This run uses the IHP SG13G2 PDK with a modified .lib file. The gates' delay, capacitance and power values were changed, so the results differ from those of the original IHP SG13G2. The other PDK files (.lef, .gds, wire RC) are unchanged.

<file path="config.mk">
export PLATFORM = ihp-sg13g2
export DESIGN_NAME = document_parser_ctrl
export DESIGN_NICKNAME = d
export VERILOG_FILES = /design/src/rtl/document_parser_ctrl.sv
export SDC_FILE = /design/constraint.sdc
export NUM_CORES = 1
export LEC_CHECK = 0
export ABC_CLOCK_PERIOD_IN_PS = 1100
export BUFFER_PORTS_ARGS = -buffer_cell sg13g2_buf_2
export CAP_MARGIN = 30
export CORE_MARGIN = 20
export CORE_UTILIZATION = 50
export CTS_BUF_LIST = sg13g2_buf_8
export DETAILED_ROUTE_END_ITERATION = 12
export LIB_FILES = /design/modified/sg13g2_stdcell_typ_1p20V_25C.lib
export PLACE_DENSITY_LB_ADDON = 0.3
export SLEW_MARGIN = 20
export SYNTH_ARGS = -nofsm -noshare
export SYNTH_HDL_FRONTEND = slang
export SYNTH_SLANG_ARGS = --single-unit
</file>
<file path="constraint.sdc">
create_clock -name clock -period 1.1 [get_ports clock]
set_input_delay 0.055 -clock clock [delete_from_list [all_inputs] [get_ports clock]]
set_output_delay 0.055 -clock clock [all_outputs]
set_load 0.03 [all_outputs]
</file>
<file path="src/rtl/document_parser_ctrl.sv">
// Stream sequencer: hands each <...> tag to element_parser, keeps the nesting stack, emits open/close/text events.
// Build option DOC_TAG_MATCH_CHECK_EN: closing tags are compared with the stack top (error code 3 on mismatch).
module document_parser_ctrl #(
   parameter int CHAR_W      = 8,
   parameter int TAG_W       = 4,
   parameter int DEPTH       = 8,
   parameter int FIN_TIMEOUT = 15
) (
   input  logic                         clock,
   input  logic                         reset,
   input  logic [CHAR_W-1:0]            char,
   input  logic                         char_valid,
   output logic                         char_ready,
   output logic [CHAR_W-1:0]            elem_char,
   output logic                         elem_enable,
   input  logic                         elem_finished,
   input  logic [TAG_W-1:0]             elem_tag,
   input  logic                         elem_closing,
   output logic                         event_valid,
   output logic                         event_close,
   output logic [TAG_W-1:0]             event_tag,
   output logic                         text_valid,
   output logic [CHAR_W-1:0]            text_char,
   output logic [$clog2(DEPTH+1)-1:0]   depth,
   output logic                         doc_done,
   output logic                         error,
   output logic [2:0]                   error_code
);

   localparam int DW = $clog2(DEPTH + 1);
   localparam int AW = (DEPTH > 1) ? $clog2(DEPTH) : 1;
   localparam int CW = $clog2(FIN_TIMEOUT + 1);

   localparam logic [CHAR_W-1:0] CH_LT = CHAR_W'(60);
   localparam logic [CHAR_W-1:0] CH_GT = CHAR_W'(62);

   typedef enum logic [2:0] {
      S_CONTENT,
      S_TAG,
      S_WAIT_FIN,
      S_RELEASE,
      S_ERROR
   } state_t;

   state_t              r_state;
   logic [DW-1:0]       r_depth;
   logic [CW-1:0]       r_fin_cnt;
   logic                r_char_ready;
   logic                r_elem_enable;
   logic                r_event_valid;
   logic                r_event_close;
   logic [TAG_W-1:0]    r_event_tag;
   logic                r_text_valid;
   logic [CHAR_W-1:0]   r_text_char;
   logic                r_doc_done;
   logic                r_error;
   logic [2:0]          r_error_code;
   logic [TAG_W-1:0]    r_stack [DEPTH];

   logic                w_accept;
   logic                w_fin;
   logic                w_overflow;
   logic                w_underflow;
   logic                w_mismatch;
   logic                w_err;
   logic [2:0]          w_err_code;
   logic                w_push;
   logic                w_pop;
   logic [AW-1:0]       w_top_idx;
   logic [TAG_W-1:0]    w_top;
   logic [TAG_W-1:0]    w_close_tag;

   assign w_accept  = char_valid & r_char_ready;
   assign w_top_idx = AW'(r_depth - DW'(1));
   assign w_top     = (r_depth != '0) ? r_stack[w_top_idx] : '0;

   always_comb begin
      w_fin       = (r_state == S_WAIT_FIN) && elem_finished;
      w_overflow  = w_fin && !elem_closing && (r_depth == DW'(DEPTH));
      w_underflow = w_fin && elem_closing && (r_depth == '0);
`ifdef DOC_TAG_MATCH_CHECK_EN
      w_mismatch  = w_fin && elem_closing && (r_depth != '0) && (w_top != elem_tag);
      w_close_tag = elem_tag;
`else
      w_mismatch  = 1'b0;
      w_close_tag = w_top;
`endif
      w_err       = w_overflow | w_underflow | w_mismatch;
      w_err_code  = 3'd0;
      if (w_overflow)
         w_err_code = 3'd1;
      else if (w_underflow)
         w_err_code = 3'd2;
      else if (w_mismatch)
         w_err_code = 3'd3;
      w_push      = w_fin && !elem_closing && !w_err;
      w_pop       = w_fin && elem_closing && !w_err;
   end

   // One register per stack level; only the slot at the current depth is written on a push.
   generate
      for (genvar gi = 0; gi < DEPTH; gi++) begin : g_stack
         always_ff @(posedge clock) begin
            if (reset)
               r_stack[gi] <= '0;
            else if (w_push && (r_depth == DW'(gi)))
               r_stack[gi] <= elem_tag;
         end
      end
   endgenerate

   always_ff @(posedge clock) begin
      if (reset) begin
         r_state       <= S_CONTENT;
         r_depth       <= '0;
         r_fin_cnt     <= '0;
         r_char_ready  <= 1'b1;
         r_elem_enable <= 1'b0;
         r_event_valid <= 1'b0;
         r_event_close <= 1'b0;
         r_event_tag   <= '0;
         r_text_valid  <= 1'b0;
         r_text_char   <= '0;
         r_doc_done    <= 1'b0;
         r_error       <= 1'b0;
         r_error_code  <= 3'd0;
      end else begin
         r_event_valid <= 1'b0;
         r_text_valid  <= 1'b0;
         r_doc_done    <= 1'b0;
         case (r_state)
            S_CONTENT: begin
               if (w_accept) begin
                  if (char == CH_LT) begin
                     r_state       <= S_TAG;
                     r_elem_enable <= 1'b1;
                  end else if (r_depth != '0) begin
                     r_text_valid <= 1'b1;
                     r_text_char  <= char;
                  end
               end
            end
            S_TAG: begin
               if (w_accept && (char == CH_GT)) begin
                  r_state      <= S_WAIT_FIN;
                  r_char_ready <= 1'b0;
                  r_fin_cnt    <= '0;
               end
            end
            S_WAIT_FIN: begin
               if (w_fin) begin
                  r_elem_enable <= 1'b0;
                  if (w_err) begin
                     r_state      <= S_ERROR;
                     r_char_ready <= 1'b1;
                     r_error      <= 1'b1;
                     r_error_code <= w_err_code;
                  end else begin
                     r_state       <= S_RELEASE;
                     r_event_valid <= 1'b1;
                     r_event_close <= elem_closing;
                     if (w_push) begin
                        r_event_tag <= elem_tag;
                        r_depth     <= r_depth + DW'(1);
                     end else begin
                        r_event_tag <= w_close_tag;
                        r_depth     <= r_depth - DW'(1);
                        r_doc_done  <= (r_depth == DW'(1));
                     end
                  end
               end else if (r_fin_cnt == CW'(FIN_TIMEOUT - 1)) begin
                  r_state       <= S_ERROR;
                  r_elem_enable <= 1'b0;
                  r_char_ready  <= 1'b1;
                  r_error       <= 1'b1;
                  r_error_code  <= 3'd4;
               end else begin
                  r_fin_cnt <= r_fin_cnt + CW'(1);
               end
            end
            S_RELEASE: begin
               r_state      <= S_CONTENT;
               r_char_ready <= 1'b1;
               r_fin_cnt    <= '0;
            end
            S_ERROR: begin
               r_char_ready  <= 1'b1;
               r_elem_enable <= 1'b0;
            end
            default: begin
               r_state       <= S_CONTENT;
               r_char_ready  <= 1'b1;
               r_elem_enable <= 1'b0;
            end
         endcase
      end
   end

   // Idle TAG cycles feed NUL so the parser does not advance.
   assign elem_char   = ((r_state == S_TAG) && char_valid) ? char : '0;
   assign char_ready  = r_char_ready;
   assign elem_enable = r_elem_enable;
   assign event_valid = r_event_valid;
   assign event_close = r_event_close;
   assign event_tag   = r_event_tag;
   assign text_valid  = r_text_valid;
   assign text_char   = r_text_char;
   assign depth       = r_depth;
   assign doc_done    = r_doc_done;
   assign error       = r_error;
   assign error_code  = r_error_code;

endmodule
</file>
<file path="ihp-sg13g2_excerpts/config.mk">
# From ihp-sg13g2/config.mk (excerpt)
# A value set with ?= is a default, which the design's own settings replace.
export DONT_USE_CELLS += \
sg13g2_lgcp_1 \
sg13g2_sighold \
sg13g2_slgcp_1 \
sg13g2_dfrbp_2
export MIN_ROUTING_LAYER    ?= Metal2
export MAX_ROUTING_LAYER    ?= Metal5
</file>
<file path="ihp-sg13g2_excerpts/tech.lef">
# From ihp-sg13g2/lef/sg13g2_tech.lef (excerpt)
LAYER Metal1
  TYPE ROUTING ;
  DIRECTION HORIZONTAL ;
  PITCH 0.42 ;
  WIDTH 0.16 ;
END Metal1
LAYER Metal2
  TYPE ROUTING ;
  DIRECTION VERTICAL ;
  PITCH 0.48 ;
  WIDTH 0.20 ;
END Metal2
LAYER Metal3
  TYPE ROUTING ;
  DIRECTION HORIZONTAL ;
  PITCH 0.42 ;
  WIDTH 0.20 ;
END Metal3
LAYER Metal4
  TYPE ROUTING ;
  DIRECTION VERTICAL ;
  PITCH 0.48 ;
  WIDTH 0.20 ;
END Metal4
LAYER Metal5
  TYPE ROUTING ;
  DIRECTION HORIZONTAL ;
  PITCH 0.42 ;
  WIDTH 0.20 ;
END Metal5
# From ihp-sg13g2/lef/sg13g2_stdcell.lef (excerpt)
SITE CoreSite
  CLASS CORE ;
  SIZE 0.48 BY 3.78 ;
END CoreSite
</file>
<file path="ihp-sg13g2_excerpts/setRC.tcl">
# From ihp-sg13g2/setRC.tcl (excerpt)
# Resistance in kohm and capacitance in pF, per um of wire. Final timing uses extracted values instead.
set_layer_rc -layer Metal2 -resistance 2.53519E-03 -capacitance 1.69121E-04
set_layer_rc -layer Metal3 -resistance 1.54329E-03 -capacitance 1.82832E-04
set_layer_rc -layer Metal4 -resistance 6.31424E-04 -capacitance 1.66454E-04
set_layer_rc -layer Metal5 -resistance 6.84051E-04 -capacitance 8.57431E-05
set_wire_rc -signal -resistance 2.07259E-03 -capacitance 1.73072E-04
set_wire_rc -clock -resistance 2.48603E-03 -capacitance 1.44812E-04
</file>
<file path="ihp-sg13g2_excerpts/modified/cells.lib">
/* Modified .lib (not the original IHP SG13G2 values) */
/* An excerpt, not the whole library; the values are the modified ones that the flow read. Cells:
   for some kinds of gate, the type with the most instances after synthesis of the first run. Some
   cells of the worst setup path after synthesis of the first run are included. Some of that path's
   arcs have their delay table, with only the index points near the path's slews and loads. Of an
   arc's conditions, only those that set its delay on the path are kept. Further tables are
   examples, with their first few index points only. Everything else is left out. */
/* /design/modified/sg13g2_stdcell_typ_1p20V_25C.lib (modified) */
library (sg13g2_stdcell_typ_1p20V_25C) {
  delay_model : table_lookup;
  capacitive_load_unit (1,pf);
  leakage_power_unit : "1pW";
  time_unit : "1ns";
  voltage_unit : "1V";
  input_threshold_pct_fall : 50;
  input_threshold_pct_rise : 50;
  nom_voltage : 1.2;
  output_threshold_pct_fall : 50;
  output_threshold_pct_rise : 50;
  slew_lower_threshold_pct_fall : 20;
  slew_lower_threshold_pct_rise : 20;
  slew_upper_threshold_pct_fall : 80;
  slew_upper_threshold_pct_rise : 80;
  power_lut_template (POWER_7x7ds1) {
    variable_1 : input_transition_time;
    variable_2 : total_output_net_capacitance;
  }
  lu_table_template (TIMING_DELAY_7x7ds1) {
    variable_1 : input_net_transition;
    variable_2 : total_output_net_capacitance;
  }
  power_lut_template (passive_POWER_7x1ds1) {
    variable_1 : input_transition_time;
  }
  cell (sg13g2_a21oi_1) {
    area : 9.072;
    cell_leakage_power : 106.464;
    pin (Y) {
      direction : "output";
      function : "!((A1*A2)+B1)";
      max_capacitance : 0.3;
    }
    pin (A1) {
      direction : "input";
      capacitance : 0.00313448;
    }
    pin (A2) {
      direction : "input";
      capacitance : 0.00317147;
    }
    pin (B1) {
      direction : "input";
      capacitance : 0.00299342;
    }
  }
  cell (sg13g2_a221oi_1) {
    area : 14.5152;
    pin (Y) {
      direction : "output";
      function : "!((A1*A2)+(B1*B2)+C1)";
      max_capacitance : 0.3;
      timing () {
        related_pin : "B1";
        timing_sense : negative_unate;
        timing_type : combinational;
        when : "(A1 * !A2 * B2 * !C1)";
        cell_rise (TIMING_DELAY_7x7ds1) {
          index_1 ("0.0966, 0.174");
          index_2 ("0.001, 0.0234");
          values ( \
            "0.119663, 0.319431", \
            "0.138754, 0.344879" \
          );
        }
      }
    }
    pin (A1) {
      direction : "input";
      capacitance : 0.00308521;
    }
    pin (A2) {
      direction : "input";
      capacitance : 0.00312257;
    }
    pin (B1) {
      direction : "input";
      capacitance : 0.00304151;
    }
    pin (B2) {
      direction : "input";
      capacitance : 0.00314141;
    }
    pin (C1) {
      direction : "input";
      capacitance : 0.00297014;
    }
  }
  cell (sg13g2_and2_1) {
    area : 9.072;
    cell_leakage_power : 104.584;
    pin (X) {
      direction : "output";
      function : "(A*B)";
      max_capacitance : 0.3;
      timing () {
        related_pin : "A";
        timing_sense : positive_unate;
        timing_type : combinational;
        cell_rise (TIMING_DELAY_7x7ds1) {
          index_1 ("0.0186, 0.0966");
          index_2 ("0.001, 0.0234");
          values ( \
            "0.0609937, 0.124275", \
            "0.0906082, 0.154785" \
          );
        }
      }
    }
    pin (A) {
      direction : "input";
      capacitance : 0.0020849;
    }
    pin (B) {
      direction : "input";
      capacitance : 0.00207962;
    }
  }
  cell (sg13g2_buf_1) {
    area : 7.2576;
    cell_leakage_power : 119.142;
    pin (X) {
      direction : "output";
      function : "A";
      max_capacitance : 0.3;
    }
    pin (A) {
      direction : "input";
      capacitance : 0.00181071;
    }
  }
  cell (sg13g2_buf_4) {
    area : 14.5152;
    pin (X) {
      direction : "output";
      function : "A";
      max_capacitance : 1.2;
      timing () {
        related_pin : "A";
        timing_sense : positive_unate;
        timing_type : combinational;
        cell_fall (TIMING_DELAY_7x7ds1) {
          index_1 ("0.0186, 0.0966");
          index_2 ("0.001, 0.0936");
          values ( \
            "0.0568246, 0.115248", \
            "0.090859, 0.1502" \
          );
        }
      }
    }
    pin (A) {
      direction : "input";
      capacitance : 0.00296172;
    }
  }
  cell (sg13g2_dfrbpq_1) {
    area : 48.9888;
    cell_leakage_power : 484.99;
    pin (Q) {
      direction : "output";
      function : "IQ";
      max_capacitance : 0.3;
      timing () {
        related_pin : "CLK";
        timing_sense : non_unate;
        timing_type : rising_edge;
        cell_fall (TIMING_DELAY_7x7ds1) {
          index_1 ("0.0186, 0.0966");
          index_2 ("0.001, 0.0234, 0.039");
          values ( \
            "0.132685, 0.179841, 0.209609", \
            "0.165029, 0.212294, 0.242179" \
          );
        }
      }
    }
    pin (CLK) {
      direction : "input";
      capacitance : 0.00282507;
      internal_power () {
        rise_power (passive_POWER_7x1ds1) {
          index_1 ("0.0186, 0.0966");
          values ( \
            "0.0113782, 0.0109803" \
          );
        }
      }
    }
    pin (D) {
      direction : "input";
      capacitance : 0.00144801;
    }
    pin (RESET_B) {
      direction : "input";
      capacitance : 0.00518839;
    }
    ff (IQ,IQN) {
      clear : "RESET_B'";
      clocked_on : "CLK";
      next_state : "D";
    }
  }
  cell (sg13g2_inv_1) {
    area : 5.4432;
    cell_leakage_power : 35.2818;
    pin (Y) {
      direction : "output";
      function : "!(A)";
      max_capacitance : 0.3;
      timing () {
        related_pin : "A";
        timing_sense : negative_unate;
        timing_type : combinational;
        cell_rise (TIMING_DELAY_7x7ds1) {
          index_1 ("0.0186, 0.0966, 0.174");
          index_2 ("0.001, 0.0234, 0.039");
          values ( \
            "0.0191252, 0.0789541, 0.119167", \
            "0.0370451, 0.118462, 0.160278", \
            "0.0459971, 0.149758, 0.19645" \
          );
        }
      }
    }
    pin (A) {
      direction : "input";
      capacitance : 0.00301082;
    }
  }
  cell (sg13g2_mux2_1) {
    area : 18.144;
    cell_leakage_power : 174.901;
    pin (X) {
      direction : "output";
      function : "(!S*A0)+(S*A1)";
      max_capacitance : 0.3;
      timing () {
        related_pin : "A0";
        timing_sense : positive_unate;
        timing_type : combinational;
        cell_rise (TIMING_DELAY_7x7ds1) {
          index_1 ("0.0186, 0.0966, 0.174");
          index_2 ("0.001, 0.0234, 0.039");
          values ( \
            "0.0443246, 0.0839456, 0.10885", \
            "0.0642493, 0.104057, 0.129016", \
            "0.0778078, 0.118117, 0.143155" \
          );
        }
      }
      internal_power () {
        related_pin : "S";
        rise_power (POWER_7x7ds1) {
          index_1 ("0.0186, 0.0966, 0.174");
          index_2 ("0.001, 0.0234, 0.039");
          values ( \
            "0.0061722, 0.00643101, 0.00644971", \
            "0.00611009, 0.00635578, 0.00639549", \
            "0.00608888, 0.00628642, 0.0063283" \
          );
        }
      }
    }
    pin (A0) {
      direction : "input";
      capacitance : 0.00247469;
    }
    pin (A1) {
      direction : "input";
      capacitance : 0.0025673;
    }
    pin (S) {
      direction : "input";
      capacitance : 0.00449478;
    }
  }
  cell (sg13g2_nand2_1) {
    area : 7.2576;
    cell_leakage_power : 88.5577;
    pin (Y) {
      direction : "output";
      function : "!(A*B)";
      max_capacitance : 0.3;
    }
    pin (A) {
      direction : "input";
      capacitance : 0.0024819;
    }
    pin (B) {
      direction : "input";
      capacitance : 0.00256118;
    }
  }
  cell (sg13g2_nand3b_1) {
    area : 12.7008;
    pin (Y) {
      direction : "output";
      function : "!(!A_N*B*C)";
      max_capacitance : 0.3;
      timing () {
        related_pin : "B";
        timing_sense : negative_unate;
        timing_type : combinational;
        cell_fall (TIMING_DELAY_7x7ds1) {
          index_1 ("0.0186, 0.0966");
          index_2 ("0.001, 0.0234");
          values ( \
            "0.0506083, 0.173178", \
            "0.0729251, 0.203345" \
          );
        }
      }
    }
    pin (A_N) {
      direction : "input";
      capacitance : 0.0019114;
    }
    pin (B) {
      direction : "input";
      capacitance : 0.00255686;
    }
    pin (C) {
      direction : "input";
      capacitance : 0.00257126;
    }
  }
  cell (sg13g2_nor2_1) {
    area : 7.2576;
    cell_leakage_power : 92.0451;
    pin (Y) {
      direction : "output";
      function : "!(A+B)";
      max_capacitance : 0.3;
      timing () {
        related_pin : "A";
        timing_sense : negative_unate;
        timing_type : combinational;
        cell_rise (TIMING_DELAY_7x7ds1) {
          index_1 ("0.0186, 0.0966");
          index_2 ("0.001, 0.0234");
          values ( \
            "0.0222324, 0.091646", \
            "0.0347736, 0.108141" \
          );
        }
      }
    }
    pin (A) {
      direction : "input";
      capacitance : 0.00255417;
    }
    pin (B) {
      direction : "input";
      capacitance : 0.00245201;
    }
  }
  cell (sg13g2_o21ai_1) {
    area : 9.072;
    cell_leakage_power : 140.57;
    pin (Y) {
      direction : "output";
      function : "!((A1+A2)*B1)";
      max_capacitance : 0.3;
      timing () {
        related_pin : "A1";
        timing_sense : negative_unate;
        timing_type : combinational;
        cell_rise (TIMING_DELAY_7x7ds1) {
          index_1 ("0.0186, 0.0966, 0.174");
          index_2 ("0.001, 0.0234");
          values ( \
            "0.0528048, 0.176665", \
            "0.0753252, 0.202265", \
            "0.0899684, 0.224174" \
          );
        }
      }
      internal_power () {
        related_pin : "B1";
        rise_power (POWER_7x7ds1) {
          index_1 ("0.0186, 0.0966");
          index_2 ("0.001, 0.0234");
          values ( \
            "0.00107021, 0.00139475", \
            "0.000973288, 0.00124559" \
          );
        }
      }
    }
    pin (A1) {
      direction : "input";
      capacitance : 0.00306811;
    }
    pin (A2) {
      direction : "input";
      capacitance : 0.00303995;
    }
    pin (B1) {
      direction : "input";
      capacitance : 0.00292076;
    }
  }
  cell (sg13g2_or2_1) {
    area : 9.072;
    cell_leakage_power : 94.2139;
    pin (X) {
      direction : "output";
      function : "(A+B)";
      max_capacitance : 0.3;
    }
    pin (A) {
      direction : "input";
      capacitance : 0.00175281;
    }
    pin (B) {
      direction : "input";
      capacitance : 0.00163096;
    }
  }
  cell (sg13g2_or3_1) {
    area : 12.7008;
    pin (X) {
      direction : "output";
      function : "(A+B+C)";
      max_capacitance : 0.3;
      timing () {
        related_pin : "A";
        timing_sense : positive_unate;
        timing_type : combinational;
        cell_fall (TIMING_DELAY_7x7ds1) {
          index_1 ("0.0186, 0.0966");
          index_2 ("0.001, 0.0234");
          values ( \
            "0.131635, 0.20583", \
            "0.158373, 0.232721" \
          );
        }
      }
    }
    pin (A) {
      direction : "input";
      capacitance : 0.0018419;
    }
    pin (B) {
      direction : "input";
      capacitance : 0.00179462;
    }
    pin (C) {
      direction : "input";
      capacitance : 0.00170619;
    }
  }
  cell (sg13g2_tiehi) {
    area : 7.2576;
    cell_leakage_power : 49.3562;
    pin (L_HI) {
      direction : "output";
      function : "1";
    }
  }
  cell (sg13g2_xnor2_1) {
    area : 14.5152;
    cell_leakage_power : 118.808;
    pin (Y) {
      direction : "output";
      function : "!(A^B)";
      max_capacitance : 0.3;
      timing () {
        related_pin : "A";
        timing_sense : non_unate;
        timing_type : combinational;
        cell_rise (TIMING_DELAY_7x7ds1) {
          index_1 ("0.0186, 0.0966");
          index_2 ("0.001, 0.0234");
          values ( \
            "0.0386212, 0.132355", \
            "0.0581758, 0.155194" \
          );
        }
      }
    }
    pin (A) {
      direction : "input";
      capacitance : 0.00618397;
    }
    pin (B) {
      direction : "input";
      capacitance : 0.00559714;
    }
  }
}
</file>
# results with the modified .lib
Word level (Yosys, flattened, before mapping)
Memories as Yosys holds them, arrays and structs flattened.
Index checks and enable logic that the tools add are counted.
{ "classes": {"reduce_logical": 34, "add_sub_neg": 3, "n_eq_ne": 23, "muxes": 65, "n_bitwise": 18} }
{ "op_table": {"columns": ["operator", "count"], "rows": [
  ["2-to-1 mux 4 bit", 14],
  ["2-to-1 mux 1 bit", 36],
  ["2-to-1 mux 3 bit", 9],
  ["equality test 4 x 3 -> 1 bit (second input constant)", 4],
  ["equality test 8 x 6 -> 1 bit (second input constant)", 2],
  ["logical AND 1 bit", 16],
  ["AND reduction 4 bit", 4],
  ["one-hot mux 3 bit (4 select lines)", 1],
  ["one-hot mux 4 bit (3 select lines)", 1],
  ["!= test 2 bit (second input constant)", 5],
  ["bitwise OR 1 bit", 9],
  ["adder 4 x 1 -> 4 bit (second input constant)", 2],
  ["equality test 4 x 2 -> 1 bit (second input constant)", 2],
  ["equality test 4 bit (second input constant)", 2],
  ["2-to-1 mux 8 bit", 1],
  ["inverter 1 bit", 8],
  ["equality test 3 x 2 -> 1 bit (second input constant)", 2],
  ["one-hot mux 1 bit (3 select lines)", 2],
  ["AND reduction 3 bit", 2],
  ["AND reduction 5 bit", 1],
  ["OR reduction 5 bit", 1],
  ["equality test 4 x 1 -> 1 bit (second input constant)", 1],
  ["zero test 4 bit", 1],
  ["nonzero test 4 bit", 1],
  ["15 further kinds", 16]
]} }
{ "word_totals": {"word_cells": 157, "ram_bits": 32, "input_bits": 17, "regBits": 33, "mem_count": 1, "output_inout_bits": 34} }
{ "memory_table": {"columns": ["memory", "words", "word_bits", "read_ports", "rd_clocked_by_memory_dff", "wr", "line", "rtl"], "rows": [
  ["r_stack", 8, 4, 1, 0, 8, "58", "logic [TAG_W-1:0] r_stack [DEPTH];"]
]} }

Logic depth before layout (Yosys ltp)
Gate-level depths: netlist of the first run.
{ "depth": {"depth_word": 12, "ltp_mapped": 7, "depth_no_buf": 5} }

Worst setup path after synthesis of the first run
No wires, ideal clock.
{ "synth_path": {"kind": "reg-to-reg", "from": "register r_depth[0], in the netlist depth[0]", "to": "register r_error_code[2], in the netlist error_code[2]", "required_time_ps": 982, "path_stages_with_launch": 7, "arrival_time_ps": 848, "setup_slack_ps": 133, "setup_time_ps": 118, "path_cell_list": "dfrbpq_1 > buf_8 > or3_1 > buf_4 > o21ai_1 > nand3b_1 > a221oi_1"} }
{ "synth_between": {"elab_chain_cells": 5, "word_cells_on_any_way": 7, "classes_between": "2 x eq/ne; 1 x bitwise; 4 x reduce/logical"} }
{ "synth_rtl": {"columns": ["element", "line", "rtl"], "rows": [
  ["start: declaration", "46", "logic [DW-1:0] r_depth;"],
  ["start signal: assignment", "164", "r_depth <= r_depth + DW'(1);"],
  ["start signal: assignment", "167", "r_depth <= r_depth - DW'(1);"],
  ["equality test 4 bit or zero test 4 bit (tied branches)", "79, 80", null],
  ["logical AND 1 bit (on tied branches)", "79, 80", null],
  ["bitwise OR 1 bit *", "88", "w_err = w_overflow | w_underflow | w_mismatch;"],
  ["!= test 2 x 1 -> 1 bit (no source line) *", null, null],
  ["AND reduction 3 bit (no source line) *", null, null],
  ["end signal: assignment", "157", "r_error_code <= w_err_code;"],
  ["end: declaration", "57", "logic [2:0] r_error_code;"]
]} }
Every way passes the cells marked *; elsewhere a longest branch is shown, timed or not.
A chain may end at the register's enable or synchronous reset.

The excerpt's cells in the synthesized netlist of the first run
{ "synth_cells_by_type": {"columns": ["cell_type", "count", "total_area_um2"], "rows": [
  ["dfrbpq_1", 65, 3184.3],
  ["nand2_1", 46, 333.8],
  ["o21ai_1", 38, 344.7],
  ["nor2_1", 30, 217.7],
  ["mux2_1", 23, 417.3],
  ["and2_1", 21, 190.5],
  ["buf_1", 19, 137.9],
  ["a21oi_1", 17, 154.2],
  ["inv_1", 14, 76.2],
  ["a221oi_1", 7, 101.6],
  ["or2_1", 7, 63.5],
  ["buf_4", 3, 43.5],
  ["xnor2_1", 3, 43.5],
  ["nand3b_1", 3, 38.1],
  ["or3_1", 2, 25.4],
  ["tiehi", 1, 7.3],
  ["types not in the excerpt (14)", 94, 1026.6],
  ["total", 393, 6406.3]
]} }

Slew, load and delay along the worst setup path after synthesis of the first run
No wires, ideal clock.
{ "synth_path_start": {"kind": "reg-to-reg", "launch_clk_at_ns": 0.0000} }
{ "synth_arcs": {"columns": ["cell_type", "arc", "edge_in_out", "input_slew_ns", "fanout", "output_load_pF", "cell_delay_ns", "out_arrival_ns"], "rows": [
  ["dfrbpq_1", "CLK->Q", "rise->fall", 0.0000, 2, 0.0367, 0.1975, 0.1975],
  ["buf_8", "A->X", "fall->fall", 0.1018, 8, 0.0182, 0.0983, 0.2958],
  ["or3_1", "A->X", "fall->fall", 0.0230, 1, 0.0028, 0.1392, 0.4351],
  ["buf_4", "A->X", "fall->fall", 0.0342, 6, 0.0167, 0.0735, 0.5086],
  ["o21ai_1", "A1->Y", "fall->rise", 0.0258, 1, 0.0026, 0.0640, 0.5726],
  ["nand3b_1", "B->Y", "rise->fall", 0.0520, 5, 0.0155, 0.1418, 0.7144],
  ["a221oi_1", "B1->Y", "fall->rise", 0.1388, 1, 0.0014, 0.1341, 0.8485]
]} }
{ "synth_capture": {"arrival_time_ns": 0.8485, "required_time_ns": 0.9817, "setup_slack_ns": 0.1332} }

# results with the modified .lib
==> summary.md, run 1 <==
| Metric | Value |
|---|---|
| Status | `complete, but fails checks` |
| Failing checks | `fanout limit` |
| DP Cell Count | `513` |
| Iteration-0 DRC Markers | `173` |
| RSZ-0062 raised after global routing | `false` |
| Via count | `3095` |
| Synth warn | `1` |
| Slew Viols, Final | `0` |
| TritonCTS buffer count | `17` |
| Number of diodes | `0` |
| Nets@finish | `551` |
| Worst Tran Pin Value | `0.2736 ns` |
| CP Capture Type | `register` |
| Clk_skew | `0.005468 ns` |
| CP startpoint kind | `register` |
| First-pass GRT wire length | `19.63 mm` |
| Worst r2r path cells | `4` |
| Postcts setup bufs | `0` |
| Die area | `23470 µm²` |
| Worst Path Buf+Inv | `0` |
| Worst R2R Setup Slack | `0.10 ns` |
| Register bit total from synthesis | `65` |
| Fin. Hold Viols | `0` |
| Worst Hold Endpoint | `depth[1]` |
| Distinct cells, synth | `30` |
| Critical path, cell by cell | `nor2b_1 -> nand3_1 -> nor3_1 -> a21o_1` |
| Starting Density | `51.81%` |
| Yosys top cell area share | `49.71%` |
| Die Y | `153.2 µm` |
| Cells after Synth | `393` |
| CP required | `1.19 ns` |
| DIE WIDTH | `153.2 µm` |
| Critical path class | `reg2reg` |
| Clk root buf | `buf_8` |
| Max incr delay on CP | `0.25 ns` |
| # IOs | `51` |
| Reg2reg end | `r_stack[7][1]` |
| Clock net sink count | `65` |
| Max-fanout violation count | `1` |
| Max Buffers Root-to-Sink | `2` |
| Largest net degree at the start of global routing | `17` |
| Fin Setup TNS | `0 ns` |
| IO Port Bufs | `50` |
| Tapcell count | `0` |
| Share of cells above drive strength 1 | `12.80%` |
| Vias per cell | `5.658` |
| Htree depth | `4` |
| Final cycle utilization of the critical path | `90.80%` |
| Tot GR Track Use | `7.331%` |
| Hold path start | `reset` |
| Finished Layout Cells | `547` |
| Period minus WS final | `0.9989 ns` |
| Pwr Total | `5382 µW` |
| Worst-skew pair later-pin latency | `0.19 ns` |
| Worst Path Arrival | `1.09 ns` |
| DRC viols | `0` |
| Routed len/inst | `22.66 µm` |
| RD Place Congestion | `0.4780` |
| DP Wirelength | `9.683 mm` |
| Final Core Density | `63.40%` |
| Crit Path Max Fanout | `8` |
| Synthesized cell area | `6407 µm²` |
| ANT nets after route | `0` |
| Final WL | `12.40 mm` |
| Post-synthesis area per instance | `16.30 µm²` |
| Post-synth top area cell | `dfrbpq_1` |
| Power Density | `686.5 nW/µm²` |
| Max cap viols | `0` |
| Peak VDD IR | `8998 µV` |
| Grt ovf | `0` |
| Core area | `12370 µm²` |
| Seq/Total Area, Yosys | `49.71%` |
| Initial antenna violation count | `0` |
| R2R Path Start | `r_state[1]` |
| Largest cells by area after synthesis | `dfrbpq_1, mux2_1, o21ai_1` |
| CTS tree | `done` |
| Leakage Power | `0.2789 µW` |
| Number of global-route vias before repair | `3086` |
| Layout area overhead | `22.37%` |
| Final setup viols | `0` |
| PostCTS Resize Cnt | `0` |
| Largest delay share family, worst path | `simple AND/OR/NAND/NOR gates` |
| Cell Rows | `29` |
| Hold Crit Depth | `2` |
| Rel. slew slack | `89.09%` |
| Pre-antenna DRT Iters | `4` |
| Clk pin slew, worst setup/hold paths | `0.03 ns` |
| Slowest stage cell, crit path | `nor3_1` |
| Max Clock Freq | `1.001 GHz` |
| # fillers | `669` |
| Hold crit path type | `in2reg` |
==> cell usage after synthesis (all sizes together) <==
library cell,number
dfrbpq,65
nand2,46
o21ai,38
nor2,30
buf,28
mux2,23
nor2b,23
and2,21
a21oi,17
nand2b,15
inv,14
nor3,11
a22oi,10
nand3,10
nor4,8
a221oi,7
or2,7
a21o,4
mux4,3
nand3b,3
xnor2,3
and3,2
or3,2
nand4,1
or4,1
tiehi,1
==> kinds of logic after synthesis <==
logic type             count (synthesis)  synth area share (%)
XOR/XNOR                               3                0.6797
AND/OR/NAND/NOR                      180                 24.24
other                                  1                0.1133
buffers and inverters                 42                 5.098
AO/OA/AOI/OAI                         76                 11.86
flip-flops                            65                 49.71
multiplexers                          26                 8.298
==> what timing repair did <==
item / 4_1_cts / 5_1_grt
endpoints found under the hold margin: 0 / 3
hold buffers: 0 / 2
setup endpoints to repair: 0 / 0
==> worst max path at each step <==
stage               slack [ns]        from       endpoint  depth (start not counted)
CTS                       0.11  r_state[1]  r_stack[1][2]                          5
global placement          0.15    depth[3]   text_char[7]                          6
floorplan                 0.13    depth[0]  error_code[2]                          6
detailed placement        0.13  r_state[1]  r_stack[1][2]                          5
global route              0.01  r_state[1]  r_stack[2][3]                          5
finish                    0.10  r_state[1]  r_stack[7][1]                          4
==> metal layers <==
layer / track usage (%) / part of all wire (%) / routed length [µm]
Metal2: 19.82 / 57 / 7013
Metal4: 0 / 2.6 / 323
Metal3: 10.64 / 41 / 5058
Metal5: 0 / 0 / 0
==> stage by stage <==
stage	setup slack [ns]	instance area, µm²	hold slack (ns)
final	0.1011	7840	0.03721
after global routing	0.01347	7840	0.02520
after CTS	0.1136	7807	0.002246
after detailed placement	0.1255	7325	0.1996
after global placement	0.1501	7325	0.1983
after floorplan	0.1332	6871	0.1563
==> state kept, by name, indices dropped and copies added (netlist names) <==
register     count
event_tag        4
event_close      1
depth            4
r_state          3
event_valid      1
r_fin_cnt        4
char_ready       1
r_stack         32
error            1
text_char        8
error_code       3
text_valid       1
elem_enable      1
doc_done         1
==> cell usage in the layout (no fill, tap or decap) <==
cell type      instances
dfrbpq_1              65
tiehi                 65
buf_2                 52
nand2_1               46
o21ai_1               38
buf_1                 32
nor2_1                30
inv_1                 29
nor2b_1               23
mux2_1                23
and2_1                21
a21oi_1               17
buf_8                 17
nand2b_1              15
nor3_1                11
nand3_1               10
a22oi_1               10
or2_1                  7
nor4_1                 7
a221oi_1               7
a21o_1                 4
xnor2_1                3
nand3b_1               3
mux4_1                 3
or3_1                  2
and3_1                 2
dlygate4sd3_1          2
nor4_2                 1
nand4_1                1
or4_1                  1
==> layout make-up <==
class	count	area [µm²]	share of cell area, %
clock inverter	15	81.65	1.041
tie	65	471.7	6.017
clock buffer	17	401.0	5.115
sequential	65	3184	40.62
inverter	14	76.20	0.9720
timing repair buffer	86	736.6	9.396
multi-input combinational	285	2889	36.84
==> power breakdown <==
part / internal, µW / switching, µW
registers: 3290 / 0.0864
clock network: 1270 / 688
logic: 38.3 / 89.6
Power figures use the tool's default switching activity.
==> run 2: changes to the inputs <==
--- a/config.mk
+++ b/config.mk
@@ -5,6 +5,7 @@
 export SDC_FILE = /design/constraint.sdc
 export NUM_CORES = 1
 export LEC_CHECK = 0
+export ABC_AREA = 1
 export ABC_CLOCK_PERIOD_IN_PS = 1100
 export BUFFER_PORTS_ARGS = -buffer_cell sg13g2_buf_2
 export CAP_MARGIN = 30
@@ -13,6 +14,7 @@
 export CTS_BUF_LIST = sg13g2_buf_8
 export DETAILED_ROUTE_END_ITERATION = 12
 export LIB_FILES = /design/modified/sg13g2_stdcell_typ_1p20V_25C.lib
+export MAX_ROUTING_LAYER = Metal4
 export PLACE_DENSITY_LB_ADDON = 0.3
 export SLEW_MARGIN = 20
 export SYNTH_ARGS = -nofsm -noshare
# results with the modified .lib
==> summary.md, run 2 <==
| Metric | Value |
|---|---|
| CP startpoint kind | `register` |
| # fillers | `736 (+10%)` |
| Register bit total from synthesis | `65 (unchanged)` |
| Die Y | `158.4 µm (+3.4%)` |
| First-pass GRT wire length | `21.36 mm (+8.8%)` |
| Worst Tran Pin Value | `0.2368 ns (-0.03678 ns)` |
| Net Sw Frac | `14.27% (-0.18 points)` |
| Nets@finish | `712 (+29%)` |
| RSZ-0062 raised after global routing | `false` |
| Comb power frac | `2.4% (about the same)` |
| Final WL | `13.29 mm (+7.2%)` |
| CP required | `1.19 ns (about the same)` |
| Starting Density | `52.32% (+0.50 points)` |
| Status | `complete, but fails checks` |
| Pre-antenna DRT Iters | `4 (unchanged)` |
| Peak VDD IR | `17800 µV (+98%)` |
| Commonest non-fill, non-tap cell in the layout | `nor2_1` |
| CTS tree | `done` |
| Internal power | `4611 µW (+0.15%)` |
| Htree depth | `4 (unchanged)` |
| Largest cells by area after synthesis | `dfrbpq_1, nor2_1, nor3_1` |
| # IOs | `51 (unchanged)` |
| Failing checks | `fanout limit` |
| Slew Viols, Final | `0 (unchanged)` |
| Clk pin slew, worst setup/hold paths | `0.03 ns (about the same)` |
| PostCTS Resize Cnt | `0 (unchanged)` |
| Most common cell on crit path | `buf_1` |
| Layout area overhead | `21.29%` |
| Core area | `13390 µm² (+8.3%)` |
| R2R Path Start | `depth[2]` |
| Post-synth top area cell | `dfrbpq_1` |
| Worst setup path endpoint | `event_tag[3]` |
| Period minus WS final | `0.9998 ns (+0.0009800 ns)` |
| Top_reg_cell synth | `dfrbpq_1` |
| Rel. slew slack | `90.55% (+1.5 points)` |
| DIE WIDTH | `158.4 µm (+3.4%)` |
| Crit path depth | `9 (+5)` |
| ANT nets after route | `0 (unchanged)` |
| Critical path, cell by cell | `inv_1 -> nand2_2 -> nor2_1 -> nor3_2 -> buf_1 -> nor2_2 -> buf_1 -> a21oi_1 -> nor2b_1` |
| Routed len/inst | `18.77 µm (-17%)` |
| Clk_skew | `0.01335 ns (+0.007879 ns)` |
| Commonest cells after routing, fill and taps aside | `nor2_1, inv_1, nor3_1, dfrbpq_1, tiehi` |
| Worst r2r path cells | `9 (+5)` |
| Via count | `3668 (+19%)` |
| Placement Setup Slack | `0.07260 ns (-0.05287 ns)` |
| Reg2reg end | `event_tag[3]` |
| Yosys top cell area share | `45.45% (-4.3 points)` |
| Critical path class | `reg2reg` |
| Fin. Hold Viols | `0 (unchanged)` |
| Distinct cells, synth | `23 (-23%)` |
| Most frequent cell after synthesis | `nor2_1` |
| IO Port Bufs | `50 (unchanged)` |
| CP Capture Type | `register` |
| CP Launch Point | `depth[2]` |
| Synthesized cell area | `7005 µm² (+9.3%)` |
| DRC viols | `0 (unchanged)` |
| Seq pwr share | `61.2% (about the same)` |
| DP Wirelength | `10.34 mm (+6.8%)` |
| Clock net sink count | `65 (unchanged)` |
| Final setup viols | `0 (unchanged)` |
| Max-fanout violation count | `1 (unchanged)` |
| RD Place Congestion | `0.5629 (+18%)` |
| Iteration-0 DRC Markers | `222 (+28%)` |
| Cell Rows | `30 (+3.4%)` |
| Max incr delay on CP | `0.18 ns (-0.07 ns)` |
| Worst-skew pair later-pin latency | `0.19 ns (about the same)` |
| Seq/Total Area, Yosys | `45.45% (-4.3 points)` |
| Synth warn | `1 (unchanged)` |
| Largest delay share family, worst path | `buffers and inverters` |
| Clock power share | `36.3% (about the same)` |
| Largest register FFs | `32 (unchanged)` |
| Post-synthesis area per instance | `12.83 µm² (-21%)` |
| Crit Path Max Fanout | `8 (unchanged)` |
| Fin Setup TNS | `0 ns (unchanged)` |
| Initial antenna violation count | `0 (unchanged)` |
| Grt ovf | `0 (unchanged)` |
| Max Clock Freq | `1.000 GHz (about the same)` |
| Number of global-route vias before repair | `3675 (+19%)` |
| Share of cells above drive strength 1 | `12.43% (-0.37 points)` |
| Synth cell count leaders | `nor2_1, inv_1, nor3_1` |
| Leakage Power | `0.3016 µW (+8.1%)` |
| Number of diodes | `0 (unchanged)` |
| Multi-input gate area | `2952 µm² (+2.2%)` |
| Clk root buf | `buf_8` |
| Worst Path Buf+Inv | `3 (+3)` |
| Sequential standard cell area | `3184 µm² (unchanged)` |
| PnR worst setup slack | `0.1002 ns (-0.0009800 ns)` |
| Tapcell count | `0 (unchanged)` |
| Hold crit path type | `in2reg` |
| Die area | `25080 µm² (+6.9%)` |
| Vias per cell | `5.181 (-8.4%)` |
| Worst Path Arrival | `1.09 ns (about the same)` |
| Final cycle utilization of the critical path | `90.89% (about the same)` |
| Max Buffers Root-to-Sink | `2 (unchanged)` |
| P_sw | `767.5 µW (-1.3%)` |
| Largest register by flop count | `r_stack` |
| Cells after Synth | `546 (+39%)` |
| Power Density | `633.0 nW/µm² (-7.8%)` |
| Slowest stage cell, crit path | `dfrbpq_1` |
| Worst R2R Setup Slack | `0.10 ns (about the same)` |
| Max cap viols | `0 (unchanged)` |
| TritonCTS buffer count | `17 (unchanged)` |
| Tot GR Track Use | `10.47% (+3.1 points)` |
| Largest net degree at the start of global routing | `17 (unchanged)` |
## run 2: area by class of cell
class,count,area share [%]
clock buffers,17,4.719
clock inverters,15,0.9609
inverters,108,7.004
multi-input cells,348,34.74
flip-flops and latches,65,37.48
tie cells,65,5.552
repair buffers,90,9.545
## run 2: how the worst min path moves through the flow
stage	start	end	slack, ns	depth (start not counted)
2_1_floorplan	char[0]	text_char[0]	0.12	2
3_3_place_gp	char[4]	text_char[4]	0.19	3
3_5_place_dp	char[2]	text_char[2]	0.19	3
4_1_cts	char[7]	text_char[7]	0.004	3
5_1_grt	char[1]	text_char[1]	0.004	3
6_report	char[1]	text_char[1]	0.02	3
## run 2: kinds of logic (layout without fill, tap and decap cells)
logic type	count (synthesis)	after routing	share of synthesized area (%)
AND/OR/NAND/NOR	337	337	40.48
AO/OA/AOI/OAI	8	8	1.036
other	1	65	0.1036
flip-flops	65	65	45.45
XOR/XNOR	3	3	0.6216
buffers and inverters	132	230	12.30
## run 2: power by group through the flow
stage | clock (µW) | combinational [µW] | sequential [µW]
final | 1950 | 131 | 3290
after global routing | 2100 | 147 | 3290
after CTS | 2000 | 122 | 3290
after detailed placement | 0 | 109 | 3320
after global placement | 0 | 108 | 3320
after floorplan | 0 | 60.2 | 3320
## run 2: through the flow
| stage | hold WS [ns] | utilization [%] | power (µW) | area, µm² | cells |
|---|---|---|---|---|---|
| floorplan | 0.1220 | - | 3381 | 7470 | 610 |
| global placement | 0.1891 | 58.93 | 3428 | 7891 | 668 |
| detailed placement | 0.1887 | 58.93 | 3430 | 7891 | 668 |
| CTS | 0.003905 | 63.14 | 5412 | 8455 | 705 |
| global route | 0.004266 | 63.46 | 5540 | 8497 | 708 |
| finish | 0.02350 | 63.46 | 5379 | 8497 | 708 |
## run 2: per-layer routing
layer   routed length (µm)  track usage [%]  vias to the layer above
Metal1                   -                -                     1968
Metal2                7205            19.67                     1610
Metal3                5620            11.37                       90
Metal4                 462           0.1110                        0
Metal5                   0                -                        -
## run 2: tightest hold or removal path: cells and delay by family
kind          cells  cell delay [ns]
buf+inv           1             0.08
simple gates      2             0.05
## run 2: timing repair
action / CTS / global route
endpoints found under the setup margin: 0 / 8
hold endpoints to repair: 5 / 2
setup buffers: 0 / 1
hold buffers: 5 / 2
==> run 3: changes to the inputs <==
--- a/config.mk
+++ b/config.mk
@@ -6,7 +6,7 @@
 export NUM_CORES = 1
 export LEC_CHECK = 0
 export ABC_AREA = 1
-export ABC_CLOCK_PERIOD_IN_PS = 1100
+export ABC_CLOCK_PERIOD_IN_PS = 1000
 export BUFFER_PORTS_ARGS = -buffer_cell sg13g2_buf_2
 export CAP_MARGIN = 30
 export CORE_MARGIN = 20
@@ -15,7 +15,7 @@
 export DETAILED_ROUTE_END_ITERATION = 12
 export LIB_FILES = /design/modified/sg13g2_stdcell_typ_1p20V_25C.lib
 export MAX_ROUTING_LAYER = Metal4
-export PLACE_DENSITY_LB_ADDON = 0.3
+export PLACE_DENSITY = 0.8
 export SLEW_MARGIN = 20
 export SYNTH_ARGS = -nofsm -noshare
 export SYNTH_HDL_FRONTEND = slang
==> constraint.sdc (replaced) <==
create_clock -name clock -period 1 [get_ports clock]
set_input_delay 0.05 -clock clock [delete_from_list [all_inputs] [get_ports clock]]
set_output_delay 0.05 -clock clock [all_outputs]
set_load 0.03 [all_outputs]
# results with the modified .lib
==> summary.md, run 3 (synthesis results as in run 2) <==
| Metric | Value |
|---|---|
| Period minus WS final | `0.9229 ns (-0.07696 ns)` |
| Clk_skew | `0.009022 ns (-0.004325 ns)` |
| CP required | `1.09 ns (-0.10 ns)` |
| Initial antenna violation count | `0 (unchanged)` |
| Core area | `13390 µm² (unchanged)` |
| CP Launch Point | `r_state[1]` |
| DIE WIDTH | `158.4 µm (unchanged)` |
| Multi-input gate area | `2956 µm² (+0.12%)` |
| Final cycle utilization of the critical path | `92.29% (+1.4 points)` |
| Fin. Hold Viols | `0 (unchanged)` |
| Largest register FFs | `32 (unchanged)` |
| Nets@finish | `713 (+0.14%)` |
| Commonest cells after routing, fill and taps aside | `nor2_1, inv_1, nor3_1, dfrbpq_1, tiehi` |
| Status | `complete, but fails checks` |
| Die Y | `158.4 µm (unchanged)` |
| Vias per cell | `5.275 (+1.8%)` |
| Max-fanout violation count | `1 (unchanged)` |
| Slew Viols, Final | `0 (unchanged)` |
| Pre-antenna DRT Iters | `5 (+1)` |
| Htree depth | `4 (unchanged)` |
| ANT nets after route | `0 (unchanged)` |
| Share of cells above drive strength 1 | `12.69% (+0.26 points)` |
| Via count | `3740 (+2.0%)` |
| Clk pin slew, worst setup/hold paths | `0.03 ns (about the same)` |
| Clk root buf | `buf_8` |
| Number of diodes | `0 (unchanged)` |
| Max incr delay on CP | `0.16 ns (-0.02 ns)` |
| Grt ovf | `0 (unchanged)` |
| Iteration-0 DRC Markers | `202 (-9.0%)` |
| DRC viols | `0 (unchanged)` |
| Worst R2R Setup Slack | `0.08 ns (-0.02 ns)` |
| Final setup viols | `0 (unchanged)` |
| Cell Rows | `30 (unchanged)` |
| RD Place Congestion | `0.5715 (+1.5%)` |
| Pwr Total | `5913 µW (+9.9%)` |
| Tot GR Track Use | `10.36% (-0.11 points)` |
| Reg2reg end | `r_stack[6][1]` |
| DP Wirelength | `10.32 mm (-0.18%)` |
| Clock net sink count | `65 (unchanged)` |
| Crit Path Max Fanout | `7 (-1)` |
| R2R Path Start | `r_state[1]` |
| Peak VDD IR | `6252 µV (-65%)` |
| Largest register by flop count | `r_stack` |
| Postcts setup bufs | `0 (unchanged)` |
| Finished Layout Cells | `709 (+0.14%)` |
| Power Density | `694.1 nW/µm² (+9.6%)` |
| # IOs | `51 (unchanged)` |
| CP Capture Type | `register` |
| First-pass GRT wire length | `21.39 mm (+0.17%)` |
| Worst Path Arrival | `1.01 ns (-0.08 ns)` |
| Worst Path Buf+Inv | `3 (unchanged)` |
| Commonest non-fill, non-tap cell in the layout | `nor2_1` |
| Starting Density | `52.32% (unchanged)` |
| Leakage Power | `0.3048 µW (+1.1%)` |
| CP startpoint kind | `register` |
| Placement Setup Slack | `0.08503 ns (+0.01244 ns)` |
| Largest delay share family, worst path | `simple AND/OR/NAND/NOR gates` |
| Final WL | `13.35 mm (+0.45%)` |
| Worst-skew pair later-pin latency | `0.19 ns (about the same)` |
| Max cap viols | `0 (unchanged)` |
| Routed len/inst | `18.83 µm (+0.31%)` |
| Tapcell count | `0 (unchanged)` |
| Slowest stage cell, crit path | `dfrbpq_1` |
| Crit path depth | `9 (unchanged)` |
| PnR worst setup slack | `0.07712 ns (-0.02304 ns)` |
| Max Clock Freq | `1.084 GHz (+8.3%)` |
| IO Port Bufs | `50 (unchanged)` |
| Critical path class | `reg2reg` |
| TritonCTS buffer count | `17 (unchanged)` |
| Worst Tran Pin Value | `0.1912 ns (-0.04561 ns)` |
| Hold crit path type | `in2reg` |
| DP Cell Count | `669 (+0.15%)` |
| Rel. slew slack | `92.37% (+1.8 points)` |
| Layout area overhead | `21.60%` |
| # fillers | `721 (-2.0%)` |
| Worst setup path endpoint | `r_stack[6][1]` |
| Critical path, cell by cell | `inv_1 -> nor3_2 -> nand2_2 -> nor3_2 -> nand3_1 -> buf_1 -> nor3_1 -> nor2_1 -> inv_1` |
| Die area | `25080 µm² (unchanged)` |
| Fin Setup TNS | `0 ns (unchanged)` |
| Failing checks | `fanout limit` |
| Max Buffers Root-to-Sink | `2 (unchanged)` |
| Sequential standard cell area | `3184 µm² (unchanged)` |
| Largest net degree at the start of global routing | `17 (unchanged)` |
| CTS tree | `done` |
| Worst r2r path cells | `9 (unchanged)` |
| WHS | `0.03562 ns (+0.01212 ns)` |
| Number of global-route vias before repair | `3599 (-2.1%)` |
run 3: worst min-delay path by stage:
stage	cells after the start	to	startpoint	slack (ns)
floorplan	2	text_char[0]	char[0]	0.12
global placement	3	text_char[4]	char[4]	0.18
detailed placement	3	text_char[4]	char[4]	0.18
CTS	3	event_valid	elem_finished	0.02
global route	3	event_valid	elem_finished	0.03
finish	3	event_valid	elem_finished	0.04
run 3: worst reg2reg max path: cells and delay by family (launching register included):
family,cells,stage delay (ns)
simple gates,6,0.46
buf+inv,3,0.21
flops,1,0.16
run 3: layout make-up:
class / instances / area share (%)
inverters: 108 / 6.986
repair buffers: 91 / 9.734
tie cells: 65 / 5.538
clock buffers: 17 / 4.707
multi-input cells: 348 / 34.70
clock inverters: 15 / 0.9585
flip-flops and latches: 65 / 37.38
run 3: what timing repair did:
action	CTS	global route
gates resized for setup	0	2
hold buffers	8	0
hold endpoints to repair	8	0
setup endpoints to repair	0	10
run 3: metrics by stage:
step | util, % | instance area, µm²
after floorplan | - | 7470
after global placement | 59.00 | 7900
after detailed placement | 59.00 | 7900
after CTS | 63.58 | 8513
after global routing | 63.62 | 8519
final | 63.62 | 8519
run 3: report_power, final:
part           internal [µW]  switching, µW  total [µW]
Sequential              3620          0.169        3620
Combinational           53.7           91.5         145
Clock                   1400            744        2140
run 3: routing by layer:
layer / wire length (µm) / GRT usage (%) / up-vias
Metal1: - / - / 1972
Metal2: 7189 / 19.80 / 1646
Metal3: 5476 / 10.99 / 122
Metal4: 681 / 0.09251 / 0
Metal5: 0 / - / -
